**src/rtl/gt_drp_multi_if.sv**
```systemverilog
// Host command/status and multi-channel DRP bus bundle for gt_drp_multi.
// Latency: n/a (wires only).
// Backpressure: none; DRP ready is per channel, and the host sees busy in status.
// Ports: write/din/dout (host side), drpclock/drp_address/drp_di/drp_we/drp_en
// (DRP master outputs), drp_do/drp_ready (per-channel DRP returns).
interface gt_drp_multi_if #(
    parameter int NCH = 4,
    parameter int AW  = 9
);
    logic              write;
    logic [63:0]       din;
    logic [31:0]       dout;
    logic              drpclock;
    logic [AW-1:0]     drp_address;
    logic [15:0]       drp_di;
    logic              drp_we;
    logic [NCH-1:0]    drp_en;
    logic [16*NCH-1:0] drp_do;
    logic [NCH-1:0]    drp_ready;

    // DRP master side (the bridge itself)
    modport master (
        input  write, din, drp_do, drp_ready,
        output dout, drpclock, drp_address, drp_di, drp_we, drp_en
    );

    // Host plus transceiver side
    modport slave (
        output write, din, drp_do, drp_ready,
        input  dout, drpclock, drp_address, drp_di, drp_we, drp_en
    );
endinterface

```
**src/rtl/gt_drp_multi.sv**
```systemverilog
// Multi-channel DRP master: host 64-bit command -> read / write / RMW on one of NCH DRP ports.
// Latency: the DRP strobe starts on the first divided-clock tick after the command; it completes on the ready tick.
// Backpressure: busy in dout[16]; a command arriving while busy is dropped and flagged as overrun.
// Ports: clock, reset (async, active high); bus (master modport):
//   write/din  command strobe and word      dout      status (data, busy, timeout, overrun, bad channel)
//   drpclock   divided DRP clock            drp_*     shared address/data/we and one-hot per-channel enable
module gt_drp_multi #(
    parameter int NCH      = 4,
    parameter int AW       = 9,
    parameter int DIV_LOG2 = 3,
    parameter int TIMEOUT  = 255
) (
    input  logic           clock,
    input  logic           reset,
    gt_drp_multi_if.master bus
);

    typedef enum logic [1:0] {
        IDLE     = 2'd0,
        RD_ISSUE = 2'd1,
        WR_ISSUE = 2'd2,
        WAIT     = 2'd3
    } state_t;

    state_t            state_q, state_n;
    logic [DIV_LOG2-1:0] div_q;
    logic              tick;

    logic [AW-1:0]     addr_q, addr_n;
    logic [15:0]       wdata_q, wdata_n;   // data to write; replaced by the merged word in RMW
    logic [15:0]       mask_q, mask_n;
    logic [7:0]        ch_q, ch_n;
    logic              rmw_q, rmw_n;
    logic              wr_phase_q, wr_phase_n;
    logic [15:0]       cnt_q, cnt_n;
    logic [NCH-1:0]    en_q, en_n;
    logic              we_q, we_n;
    logic [15:0]       di_q, di_n;
    logic [15:0]       rdata_q, rdata_n;
    logic              tmo_q, tmo_n;
    logic              ovr_q, ovr_n;
    logic              bad_q, bad_n;

    logic [NCH-1:0]    onehot;
    logic              sel_ready;
    logic [15:0]       sel_do;
    logic [15:0]       merged;
    logic [15:0]       cnt_inc;
    logic              unused_din;

    assign tick    = (div_q == '0);
    assign merged  = (sel_do & ~mask_q) | (wdata_q & mask_q);
    assign cnt_inc = cnt_q + 16'd1;

    // Only the latched channel's ready/data are visible; all other ports are ignored.
    always_comb begin
        onehot    = '0;
        sel_ready = 1'b0;
        sel_do    = 16'h0000;
        for (int i = 0; i < NCH; i++) begin
            if (ch_q == 8'(i)) begin
                onehot[i] = 1'b1;
                sel_ready = bus.drp_ready[i];
                sel_do    = bus.drp_do[16*i +: 16];
            end
        end
    end

    always_comb begin
        state_n    = state_q;
        addr_n     = addr_q;
        wdata_n    = wdata_q;
        mask_n     = mask_q;
        ch_n       = ch_q;
        rmw_n      = rmw_q;
        wr_phase_n = wr_phase_q;
        cnt_n      = cnt_q;
        en_n       = en_q;
        we_n       = we_q;
        di_n       = di_q;
        rdata_n    = rdata_q;
        tmo_n      = tmo_q;
        ovr_n      = ovr_q;
        bad_n      = bad_q;

        case (state_q)
            IDLE: begin
                if (bus.write) begin
                    addr_n  = bus.din[16 +: AW];
                    wdata_n = bus.din[15:0];
                    mask_n  = bus.din[63:48];
                    ch_n    = bus.din[39:32];
                    rmw_n   = bus.din[30];
                    tmo_n   = 1'b0;
                    ovr_n   = 1'b0;
                    bad_n   = 1'b0;
                    if ({1'b0, bus.din[39:32]} >= 9'(NCH)) begin
                        bad_n = 1'b1;
                    end else if (bus.din[30] || !bus.din[31]) begin
                        // RMW always starts with a read, whatever the write-enable bit says
                        state_n = RD_ISSUE;
                    end else begin
                        state_n = WR_ISSUE;
                    end
                end
            end
            RD_ISSUE: begin
                if (tick) begin
                    en_n       = onehot;
                    we_n       = 1'b0;
                    cnt_n      = 16'd0;
                    wr_phase_n = 1'b0;
                    state_n    = WAIT;
                end
            end
            WR_ISSUE: begin
                if (tick) begin
                    en_n       = onehot;
                    we_n       = 1'b1;
                    di_n       = wdata_q;
                    cnt_n      = 16'd0;
                    wr_phase_n = 1'b1;
                    state_n    = WAIT;
                end
            end
            WAIT: begin
                if (tick) begin
                    // The first WAIT tick closes the strobe, so en lasts exactly one DRP clock.
                    en_n = '0;
                    we_n = 1'b0;
                    if (sel_ready) begin
                        if (!wr_phase_q && rmw_q) begin
                            rdata_n = merged;
                            di_n    = merged;
                            wdata_n = merged;
                            state_n = WR_ISSUE;
                        end else begin
                            if (!wr_phase_q) begin
                                rdata_n = sel_do;
                            end
                            state_n = IDLE;
                        end
                    end else if (cnt_inc == 16'(TIMEOUT)) begin
                        tmo_n   = 1'b1;
                        state_n = IDLE;
                    end else begin
                        cnt_n = cnt_inc;
                    end
                end
            end
            default: state_n = IDLE;
        endcase

        if (bus.write && (state_q != IDLE)) begin
            ovr_n = 1'b1;
        end
    end

    always_ff @(posedge clock or posedge reset) begin
        if (reset) begin
            state_q    <= IDLE;
            div_q      <= '0;
            addr_q     <= '0;
            wdata_q    <= 16'h0000;
            mask_q     <= 16'h0000;
            ch_q       <= 8'h00;
            rmw_q      <= 1'b0;
            wr_phase_q <= 1'b0;
            cnt_q      <= 16'd0;
            en_q       <= '0;
            we_q       <= 1'b0;
            di_q       <= 16'h0000;
            rdata_q    <= 16'h0000;
            tmo_q      <= 1'b0;
            ovr_q      <= 1'b0;
            bad_q      <= 1'b0;
        end else begin
            state_q    <= state_n;
            div_q      <= div_q + DIV_LOG2'(1);
            addr_q     <= addr_n;
            wdata_q    <= wdata_n;
            mask_q     <= mask_n;
            ch_q       <= ch_n;
            rmw_q      <= rmw_n;
            wr_phase_q <= wr_phase_n;
            cnt_q      <= cnt_n;
            en_q       <= en_n;
            we_q       <= we_n;
            di_q       <= di_n;
            rdata_q    <= rdata_n;
            tmo_q      <= tmo_n;
            ovr_q      <= ovr_n;
            bad_q      <= bad_n;
        end
    end

    // Reserved command bits are accepted and ignored.
    assign unused_din = ^bus.din;

    assign bus.dout        = {12'h000, bad_q, ovr_q, tmo_q, (state_q != IDLE), rdata_q};
    assign bus.drpclock    = div_q[DIV_LOG2-1];
    assign bus.drp_address = addr_q;
    assign bus.drp_di      = di_q;
    assign bus.drp_we      = we_q;
    assign bus.drp_en      = en_q;

endmodule
```
**src/flat_wrapper.sv**
```systemverilog
// flat-port wrapper written by rule: the top's interface ports become plain ports
module gt_drp_multi_flat 
#(
    parameter int NCH      = 4,
    parameter int AW       = 9,
    parameter int DIV_LOG2 = 3,
    parameter int TIMEOUT  = 255
)
  (clock, reset, bus_write, bus_din, bus_drp_do, bus_drp_ready, bus_dout, bus_drpclock, bus_drp_address, bus_drp_di, bus_drp_we, bus_drp_en);
  gt_drp_multi_if #(.NCH(NCH), .AW(AW)) bus_i ();
  input  logic clock;
  input  logic reset;
  input wire logic [$bits(bus_i.write)-1:0] bus_write;
  input wire logic [$bits(bus_i.din)-1:0] bus_din;
  input wire logic [$bits(bus_i.drp_do)-1:0] bus_drp_do;
  input wire logic [$bits(bus_i.drp_ready)-1:0] bus_drp_ready;
  output wire logic [$bits(bus_i.dout)-1:0] bus_dout;
  output wire logic [$bits(bus_i.drpclock)-1:0] bus_drpclock;
  output wire logic [$bits(bus_i.drp_address)-1:0] bus_drp_address;
  output wire logic [$bits(bus_i.drp_di)-1:0] bus_drp_di;
  output wire logic [$bits(bus_i.drp_we)-1:0] bus_drp_we;
  output wire logic [$bits(bus_i.drp_en)-1:0] bus_drp_en;
  assign bus_i.write = bus_write;
  assign bus_i.din = bus_din;
  assign bus_i.drp_do = bus_drp_do;
  assign bus_i.drp_ready = bus_drp_ready;
  assign bus_dout = bus_i.dout;
  assign bus_drpclock = bus_i.drpclock;
  assign bus_drp_address = bus_i.drp_address;
  assign bus_drp_di = bus_i.drp_di;
  assign bus_drp_we = bus_i.drp_we;
  assign bus_drp_en = bus_i.drp_en;
  gt_drp_multi #(.NCH(NCH), .AW(AW), .DIV_LOG2(DIV_LOG2), .TIMEOUT(TIMEOUT)) u_core (.clock(clock), .reset(reset), .bus(bus_i));
endmodule
```
**config.mk**
```make
export PLATFORM = asap7
export DESIGN_NAME = gt_drp_multi_flat
export DESIGN_NICKNAME = d
export VERILOG_FILES = /design/src/rtl/gt_drp_multi_if.sv /design/src/rtl/gt_drp_multi.sv /design/src/flat_wrapper.sv
export SDC_FILE = /design/constraint.sdc
export NUM_CORES = 1
export LEC_CHECK = 0
export BUFFER_PORTS_ARGS = -buffer_cell BUFx3_ASAP7_75t_R
export CORE_MARGIN = 1.5
export CORE_UTILIZATION = 30
export CORNER = TC
export DETAILED_ROUTE_END_ITERATION = 12
export MAX_ROUTING_LAYER = M5
export PLACE_DENSITY = 0.63
export SETUP_SLACK_MARGIN = 20.0
export SLEW_MARGIN = 20
export SYNTH_ARGS = -nofsm -noshare
export SYNTH_HDL_FRONTEND = slang
export SYNTH_SLANG_ARGS = --single-unit
```
**constraint.sdc**
```tcl
# times in ps, capacitances in fF
create_clock -name clock -period 470 [get_ports clock]
set_input_delay 47 -clock clock [delete_from_list [all_inputs] [get_ports clock]]
set_output_delay 47 -clock clock [all_outputs]
set_load 5 [all_outputs]
```
==> flow_summary.yaml, run 1 <==
run:
  cap_viol_max_count: 0
detailed_routing:
  dr.first_iter.drc_count: 203
  wirelength_mm: 2.72
  wl_per_cell_um: 2.43
  dr.pass1.iters: 4
  drcViolationCount: 0
  ant_nets: 0
  vias: 7887
  vias_per_cell: 7.06
sta:
  setup_viol: 0
  rsz0062_at_grt: "false"
  period_share_pct: 85.6
  period_needed_ps: 402
  final_hold_viol_count: 0
  slew_headroom_pct: 48.8
  fin_worst_skew_ps: 6.87
  drv_slew: 0
  max_clock_freq_mhz: 2490
  worst_pin_slew_ps: 164
  timing.setup.tns_ps: 0
  setup_ws_ps: 67.8
run_status:
  status: "completed"
cells_and_area:
  drive_gt1_share_pct: 35.4
  syn_to_final_growth_pct: 26.8
  mostFrequentLayoutCell: "BUFx3"
  final_cell_mix: "183 x BUFx3, 112 x DFFASRHQNx1, 112 x TIEHIx1"
  fin_util_pct: 39.0
  antennaDiodeCount: 0
  nets: 1117
clocking:
  cts.sinks: 112
  clock_latency_ps: 71
  tritoncts: "done"
  cts_setup_buffers: 0
  cts_inserted_buffers: 9
  clk_pin_slew_worst_paths_ps: 35
  h-tree-depth: 3
  cts_root_buffer: "BUFx4"
  clk_path_buf_depth: 2
synth:
  synthSimpleGateAreaFrac_pct: 13.6
  synth_compound_area_share_pct: 32.0
  synthXorXnorAreaFrac_pct: 0.998
  synth_adder_area_share_pct: 0
  synth_comb_area_leader: "compound AO/OA/AOI/OAI gates"
  synth_seq_cells: 112
  synth_cells: 691
  synthDistinctLibCells: 38
  syn_avg_cell_area_um2: 0.140
  netlist_area_um2: 96.4
  yosysWarnings: 1
  synth.yosys.seq_area_share_pct: 44.0
floorplan:
  rows: 65
  die_h_um: 20.9
  dieArea_um2: 438
  ios: 198
  coreArea_um2: 314
  die_width_um: 20.9
  start_util_pct: 30.7
setup_path:
  crit_family: "simple AND/OR/NAND/NOR gates"
  cp_max_fo: 14
  cp.required_ps: 523
  max_stage_delay_ps: 84
  arrival_ps: 455
  start_kind: "flop"
  path_buf_inv: 0
  endpoint_kind: "flop"
  crit_type: "flop to flop"
  crit_chain: "OR4x1 -> OR3x2 -> AOI21x1 -> AO221x1 -> AND3x2 -> AND4x2 -> AO21x2"
  slowest_stage: "DFFASRHQNx1"
pwr:
  power.switching_mw: 0.423
  leakage_nw: 98.6
  swShare_pct: 40.0
  combPwrFrac_pct: 42.2
  p_int_mw: 0.636
  ir_drop_uv: 1890
  pwr_density_cell_nw_per_um2: 8660
  pwr-share-seq_pct: 43.4
  clock_power_share_pct: 14.4
global_route:
  grt_pass1_vias: 7146
  grt-ovfl-total: 0
  grt_max_degree: 113
  grt.total_usage_pct: 9.67
  grt_pass1_wl_mm: 4.06
placed_design:
  port_buffers: 172
  dp_slack_ps: 76.8
  gp_congestion: 0.584
  dp_hpwl_mm: 1.98
min_path:
  hold_class: "input port to flop"
worst paths after layout:
path	startpoint	endpoint	slack (ps)	cells past startpoint
setup / recovery	u_core.cnt_q[1]$_DFFE_PP0P_	u_core.cnt_q[10]$_DFFE_PP0P_	68	7
hold / removal	bus_din[48]	u_core.mask_q[0]$_DFFE_PP0P_	8	3
setup reg to reg	u_core.cnt_q[1]$_DFFE_PP0P_	u_core.cnt_q[10]$_DFFE_PP0P_	68	7
hold reg to reg	u_core.bus.drp_di[7]$_DFFE_PP0P_	u_core.bus.drp_di[7]$_DFFE_PP0P_	56	1
max in group asynchronous	reset	u_core.bus.drp_address[3]$_DFFE_PP0P_	347	5
min in group asynchronous	reset	u_core.bus.drp_di[14]$_DFFE_PP0P_	11	4
worst register-to-register path: cells and delay by family, from the launching register on:
kind	cells	stage delay, ps
flip-flops	1	84
AND/OR/NAND/NOR	4	228
AO/OA/AOI/OAI	3	74
stage by stage:
step                      area (um2)  std cells  hold slack [ps]  total power [mW]
after floorplan                  102        813             55.2             0.804
after global placement           118       1074             57.0             0.906
after detailed placement         118       1074             57.2             0.911
after CTS                        122       1114             1.51              1.06
after global routing             122       1117             3.28              1.10
final                            122       1117             8.17              1.06
kinds of logic after synthesis:
kind of cell / after synthesis
other cells: 2
xor+xnor: 6
compound gates: 268
simple gates: 142
buf+inv: 161
flops: 112
what timing repair did:
action	in CTS	in global routing
gates resized for setup	0	0
hold buffers	24	2
hold endpoints to repair	24	11
power by group through the flow:
stage	Clock (mW)	Combinational, mW	Sequential (mW)
2_1_floorplan	0	0.344	0.459
3_3_place_gp	0	0.439	0.468
3_5_place_dp	0	0.441	0.470
4_1_cts	0.155	0.446	0.460
5_1_grt	0.163	0.469	0.466
6_report	0.152	0.447	0.459
cell usage after synthesis:
cell | count | area share [%]
AOI21x1 | 63 | 7.6
AO22x2 | 1 | 0.15
AO211x2 | 1 | 0.24
AND3x1 | 13 | 1.2
NAND3x1 | 1 | 0.17
AND2x2 | 13 | 1.2
AO21x2 | 3 | 0.32
OR5x1 | 7 | 0.85
AND3x2 | 1 | 0.11
AO21x1 | 41 | 3.7
AOI22x1 | 25 | 3.8
AO32x1 | 7 | 0.85
OR3x1 | 48 | 4.4
AND4x2 | 1 | 0.12
DFFASRHQNx1 | 112 | 44
BUFx3 | 6 | 0.54
NOR3x1 | 1 | 0.17
OA211x2 | 17 | 2.1
INVx1 | 105 | 4.8
OR2x4 | 1 | 0.12
OR4x1 | 8 | 0.85
OR3x2 | 1 | 0.11
BUFx2 | 48 | 3.6
XNOR2x2 | 5 | 0.83
AND4x1 | 10 | 1.1
NAND2x1 | 16 | 1.5
TIELOx1 | 1 | 0.045
XOR2x2 | 1 | 0.17
BUFx6f | 2 | 0.30
TIEHIx1 | 1 | 0.045
OAI21x1 | 19 | 2.3
OR2x2 | 12 | 1.1
AO221x1 | 14 | 2.1
AOI221x1 | 2 | 0.42
AOI211x1 | 2 | 0.36
NOR2x1 | 9 | 0.82
AO22x1 | 13 | 1.8
OA21x2 | 60 | 6.3
final cells by class:
type	instances	area [um2]
multi-input combinational	416	45.0
tap	130	3.79
tie	124	5.42
clock buffer	9	0.919
fill	1606	191
sequential	112	42.5
timing repair buffer	214	18.9
inverter	105	4.62
clock inverter	7	1.18
layer usage:
layer  wire (um)  GRT usage, %  vias to the layer above  part of all wire, %
M6             0             -                        0                    0
M3          1250          14.3                      484                   46
M5           140          2.55                        0                  5.2
M4           267          2.05                      114                  9.8
M1             -             -                     2868                    -
M7             0             -                        -                    0
M2          1060          17.5                     4421                   39
registers in the layout, indices dropped and copies added (netlist names):
signal                  cells
u_core.bus.drp_di          16
u_core.cnt_q               16
u_core.mask_q              16
u_core.rdata_q             16
u_core.wdata_q             16
u_core.bus.drp_address      9
u_core.ch_q                 8
u_core.bus.drp_en           4
u_core.div_q                3
u_core.state_q              2
u_core.bad_q                1
u_core.bus.drp_we           1
u_core.ovr_q                1
u_core.rmw_q                1
u_core.tmo_q                1
u_core.wr_phase_q           1
Power figures use the tool's default switching activity.
==> run 2, diff against run 1 <==
--- a/config.mk
+++ b/config.mk
@@ -11,7 +11,7 @@
 export CORNER = TC
 export DETAILED_ROUTE_END_ITERATION = 12
 export MAX_ROUTING_LAYER = M5
-export PLACE_DENSITY = 0.63
+export PLACE_DENSITY = 0.64
 export SETUP_SLACK_MARGIN = 20.0
 export SLEW_MARGIN = 20
 export SYNTH_ARGS = -nofsm -noshare
==> constraint.sdc (replaced) <==
# times in ps, capacitances in fF
create_clock -name clock -period 330 [get_ports clock]
set_input_delay 33 -clock clock [delete_from_list [all_inputs] [get_ports clock]]
set_output_delay 33 -clock clock [all_outputs]
set_load 5 [all_outputs]
==> run 2 against run 1 <==
Against the previous run:
- the flow now finishes with violations (setup timing)
- cell count grew 13%
- sequential power rose by 40%
- core utilization is 4.2 points higher
- power grew 56%
- critical path depth increased by 2
- maximum frequency grew 13%
- via count grew 7.7%
- wire length grew 7.4%
- clock skew shrank 1.1 ps
- setup slack got worse by 94 ps
- largest power group is now combinational logic
==> flow_summary.yaml, run 2 (synthesis results as in run 1) <==
global_route:
  grt_pass1_wl_mm: 4.35
  grt_pass1_vias: 7850
  grt.total_usage_pct: 10.4
  grt_max_degree: 113
  grt-ovfl-total: 0
floorplan:
  ios: 198
  die_width_um: 20.9
  die_h_um: 20.9
  rows: 65
  coreArea_um2: 314
  dieArea_um2: 438
  start_util_pct: 30.7
detailed_routing:
  vias: 8496
  top_layer: "M5"
  drcViolationCount: 0
  wl_m4_um: 328
  wl_m3_mm: 1.34
  wl_per_cell_um: 2.32
  dr.pass1.iters: 4
  wirelength_mm: 2.92
  ant_nets: 0
  dr.first_iter.drc_count: 206
  m2Wirelength_mm: 1.10
  vias_per_cell: 6.75
setup_path:
  crit_type: "flop to flop"
  crit_chain: "OR4x1 -> BUFx3 -> BUFx6f -> OR3x1 -> XNOR2x2 -> AOI211x1 -> AO211x2 -> AO21x1 -> AO22x2"
  slowest_stage: "DFFASRHQNx1"
  r2r_slack_ps: -27
  crit_family: "compound AO/OA/AOI/OAI gates"
  arrival_ps: 410
  max_stage_delay_ps: 73
  cp.required_ps: 384
  cp_max_fo: 8
  path_buf_inv: 2
  endpoint_kind: "flop"
  start_kind: "flop"
pwr:
  leakage_nw: 123
  ir_drop_uv: 3190
  pwr_density_cell_nw_per_um2: 12200
sta:
  setup_ws_ps: -26.5
  fin_worst_skew_ps: 5.81
  period_needed_ps: 357
  drv_slew: 0
  hold_ws_ps: 5.70
  worst_pin_slew_ps: 235
  max_clock_freq_mhz: 2800
  slew_headroom_pct: 26.4
  period_share_pct: 108
  final_hold_viol_count: 0
  rsz0062_at_grt: "true"
  setup_viol: 39
clocking:
  clk_path_buf_depth: 2
  cts.sinks: 112
  clk_pin_slew_worst_paths_ps: 34
  cts_inserted_buffers: 9
  h-tree-depth: 3
  cts_root_buffer: "BUFx4"
  tritoncts: "done"
  clock_latency_ps: 71
cells_and_area:
  fin_cells: 1259
  syn_to_final_growth_pct: 40.6
  antennaDiodeCount: 0
  fin_util_pct: 43.2
  drive_gt1_share_pct: 44.6
  nets: 1259
  multiInputGateArea_um2: 45.9
  nFillCells: 1613
  regArea_um2: 42.5
  final_cell_mix: "251 x BUFx3, 112 x DFFASRHQNx1, 112 x TIEHIx1"
  mostFrequentLayoutCell: "BUFx3"
run_status:
  status: "finished with violations"
  violations: "setup timing"
placed_design:
  dp_hpwl_mm: 2.07
  place_inst: 1134
  port_buffers: 172
  gp_congestion: 0.599
run:
  cap_viol_max_count: 0
min_path:
  hold_class: "input port to flop"
[run 2: path summary, 6_finish.rpt]
kind                                                   from  cells past startpoint                           endpoint
min in group asynchronous                             reset                      5  u_core.bus.drp_di[14]$_DFFE_PP0P_
setup reg to reg                u_core.cnt_q[3]$_DFFE_PP0P_                      9        u_core.cnt_q[5]$_DFFE_PP0P_
hold / removal                                  bus_din[30]                      5           u_core.rmw_q$_DFFE_PP0P_
max in group asynchronous                             reset                      5     u_core.rdata_q[15]$_DFFE_PP0P_
setup / recovery                u_core.cnt_q[3]$_DFFE_PP0P_                      9        u_core.cnt_q[5]$_DFFE_PP0P_
hold reg to reg            u_core.bus.drp_di[2]$_DFFE_PP0P_                      1   u_core.bus.drp_di[2]$_DFFE_PP0P_
[run 2: stage by stage]
step	setup TNS (ps)	instance area, um2	total power, mW	worst slack, ps
after floorplan	-166	103	1.14	-21.4
after global placement	-257	124	1.36	-22.1
after detailed placement	-305	124	1.37	-25.2
after CTS	-354	134	1.65	-24.5
after global routing	-762	136	1.71	-34.9
final	-415	136	1.65	-26.5
[run 2: worst min-delay path, cell delays in order]
cell and delay [ps]:
BUFx2 15, BUFx3 16, INVx1 9, NAND2x1 9
OA21x2 16
[run 2: power by group]
| part | switching [mW] | leakage [nW] | internal [mW] | total (mW) |
|---|---|---|---|---|
| Sequential | 0.0945 | 20.6 | 0.550 | 0.644 |
| Clock | 0.147 | 2.39 | 0.0854 | 0.233 |
| Combinational | 0.388 | 100 | 0.384 | 0.772 |
| Total | 0.629 | 123 | 1.02 | 1.65 |
[run 2: timing repair]
item / CTS / global route
hold endpoints to repair: 72 / 5
endpoints found under the setup margin: 65 / 68
setup buffers: 20 / 7
gates resized for setup: 33 / 9
hold buffers: 74 / 2
cloned: 6 / 0
pin swaps: 64 / 36
[run 2: area by class of cell]
cell class              instances  area share, %
clock buffers                  11          0.979
clock inverters                 5          0.559
inverters                     105           3.42
multi-input cells             419           33.9
flip-flops and latches        112           31.3
well taps                     130           2.80
tie cells                     124           4.00
repair buffers                353           23.1
[run 2: per-layer routing]
metal,global-route usage (%),vias up
M7,-,-
M6,-,0
M5,2.89,0
M4,2.28,114
M3,15.3,565
M2,18.5,4657
M1,-,3160
==> run 3, diff against run 2 <==
--- a/config.mk
+++ b/config.mk
@@ -10,6 +10,7 @@
 export CORE_UTILIZATION = 30
 export CORNER = TC
 export DETAILED_ROUTE_END_ITERATION = 12
+export HOLD_SLACK_MARGIN = 10.0
 export MAX_ROUTING_LAYER = M5
 export PLACE_DENSITY = 0.64
 export SETUP_SLACK_MARGIN = 20.0
==> run 3 against run 2 <==
Against the previous run:
- the flow still finishes with violations (setup timing)
- via count increased by 1.1%
- core utilization increased by 0.35 points
- non-clock buffer count increased by 15
- wire length increased by 0.58%
- setup slack improved by 0.33 ps
- register-to-register slack about the same
- clock power about the same
- maximum frequency about the same
- critical path type unchanged
- largest cell class unchanged
- largest power group unchanged
- highest routed layer unchanged
==> flow_summary.yaml, run 3 (synthesis results as in run 1) <==
run_status:
  status: "finished with violations"
  violations: "setup timing"
clocking:
  cts.sinks: 112
  tritoncts: "done"
  cts_root_buffer: "BUFx4"
  clock_latency_ps: 71
  cts_inserted_buffers: 9
  clk_path_buf_depth: 2
  h-tree-depth: 3
  clk_pin_slew_worst_paths_ps: 34
detailed_routing:
  drcViolationCount: 0
  wirelength_mm: 2.94
  vias: 8591
  ant_nets: 0
  dr.pass1.iters: 3
  vias_per_cell: 6.74
  wl_per_cell_um: 2.30
  dr.first_iter.drc_count: 186
pwr:
  combPwrFrac_pct: 47.0
  leakage_nw: 124
  p_int_mw: 1.02
  pwr_density_cell_nw_per_um2: 12100
  clock_power_share_pct: 14.1
  power.switching_mw: 0.631
  swShare_pct: 38.2
  ir_drop_uv: 3200
  pwr-share-seq_pct: 39.0
sta:
  period_share_pct: 108
  fin_worst_skew_ps: 5.80
  setup_viol: 39
  slew_headroom_pct: 23.5
  max_clock_freq_mhz: 2810
  worst_pin_slew_ps: 245
  final_hold_viol_count: 0
  rsz0062_at_grt: "true"
  hold_ws_ps: 14.7
  drv_slew: 0
  setup_ws_ps: -26.2
  period_needed_ps: 356
min_path:
  hold_class: "input port to flop"
  worstHoldStart: "bus_din[5]"
cells_and_area:
  nets: 1274
  mostFrequentLayoutCell: "BUFx3"
  syn_to_final_growth_pct: 41.7
  antennaDiodeCount: 0
  final_cell_mix: "251 x BUFx3, 112 x DFFASRHQNx1, 112 x TIEHIx1"
  drive_gt1_share_pct: 45.3
setup_path:
  cp_max_fo: 8
  crit_chain: "OR4x1 -> BUFx3 -> BUFx6f -> OR3x1 -> XNOR2x2 -> AOI211x1 -> AO211x2 -> AO21x1 -> AO22x2"
  cp.required_ps: 384
  reg2reg_from: "u_core.cnt_q[3]$_DFFE_PP0P_"
  start_kind: "flop"
  endpoint_kind: "flop"
  crit_type: "flop to flop"
  slowest_stage: "DFFASRHQNx1"
  max_stage_delay_ps: 73
  critical_path.startpoint: "u_core.cnt_q[3]$_DFFE_PP0P_"
  arrival_ps: 410
global_route:
  grt_pass1_wl_mm: 4.36
  grt-ovfl-total: 0
  grt_pass1_vias: 7898
  grt_max_degree: 113
  grt.total_usage_pct: 10.4
floorplan:
  start_util_pct: 30.7
  die_width_um: 20.9
  ios: 198
  dieArea_um2: 438
  die_h_um: 20.9
  rows: 65
  coreArea_um2: 314
placed_design:
  dp_hpwl_mm: 2.07
  dp_slack_ps: -25.2
  gp_congestion: 0.599
  port_buffers: 172
run:
  cap_viol_max_count: 0
==> run 3: cell types whose count changed in the layout (fill, tap and decap cells not counted) <==
cell | before | now
BUFx2 | 76 | 91
==> run 3: area by class of cell <==
class | count | area, um2
inverter | 105 | 4.64
fill | 1613 | 177
tap | 130 | 3.79
tie | 124 | 5.42
clock buffer | 11 | 1.33
sequential | 112 | 42.5
clock inverter | 5 | 0.758
multi-input combinational | 419 | 45.9
timing repair buffer | 368 | 32.4
==> run 3: power by group through the flow <==
stage          clock network (mW)  logic, mW  registers, mW
5_1_grt                     0.249      0.813          0.653
2_1_floorplan                   0      0.491          0.653
3_5_place_dp                    0      0.709          0.659
4_1_cts                     0.237      0.769          0.644
6_report                    0.233      0.777          0.644
3_3_place_gp                    0      0.705          0.656
==> run 3: layer usage <==
layer / global-route usage (%) / share of wire, % / routed length (um)
M3: 15.5 / 46 / 1360
M5: 2.80 / 4.9 / 143
M4: 2.24 / 11 / 319
M7: - / 0 / 0
M2: 18.6 / 38 / 1120
M6: - / 0 / 0
==> run 3: repair_timing <==
action,4_1_cts,5_1_grt
hold endpoints to repair,163,9
pin swaps,64,36
endpoints found under the setup margin,65,68
cloned,6,0
setup buffers,20,7
resized for setup,33,9
hold buffers,82,9
==> run 3: through the flow <==
stage / TNS, ps / utilization [%] / power, mW / instances / area [um2]
after floorplan: -166 / - / 1.14 / 813 / 103
after global placement: -257 / 39.4 / 1.36 / 1134 / 124
after global routing: -762 / 43.6 / 1.72 / 1274 / 137
after CTS: -354 / 43.1 / 1.65 / 1258 / 135
final: -448 / 43.6 / 1.65 / 1274 / 137
after detailed placement: -305 / 39.4 / 1.37 / 1134 / 124
==> run 3: path summary, 6_finish.rpt <==
check	to	slack, ps	depth (start not counted)
max in group asynchronous	u_core.rdata_q[15]$_DFFE_PP0P_	228	5
worst max-delay path	u_core.cnt_q[5]$_DFFE_PP0P_	-26	9
worst min register to register	u_core.bus.drp_di[2]$_DFFE_PP0P_	56	1
worst max register to register	u_core.cnt_q[5]$_DFFE_PP0P_	-26	9
worst min-delay path	u_core.wdata_q[5]$_DFFE_PP0P_	15	5
min in group asynchronous	u_core.bus.drp_di[14]$_DFFE_PP0P_	16	5
==> run 3: critical path: cells and delay by family (launching register included) <==
kind                      cells  cell delay (ps)
xor gates and xnor gates      1               30
and+or+nand+nor               2               82
DFF                           1               73
AOI/OAI and AO/OA             4              108
buffers and inverters         2               44
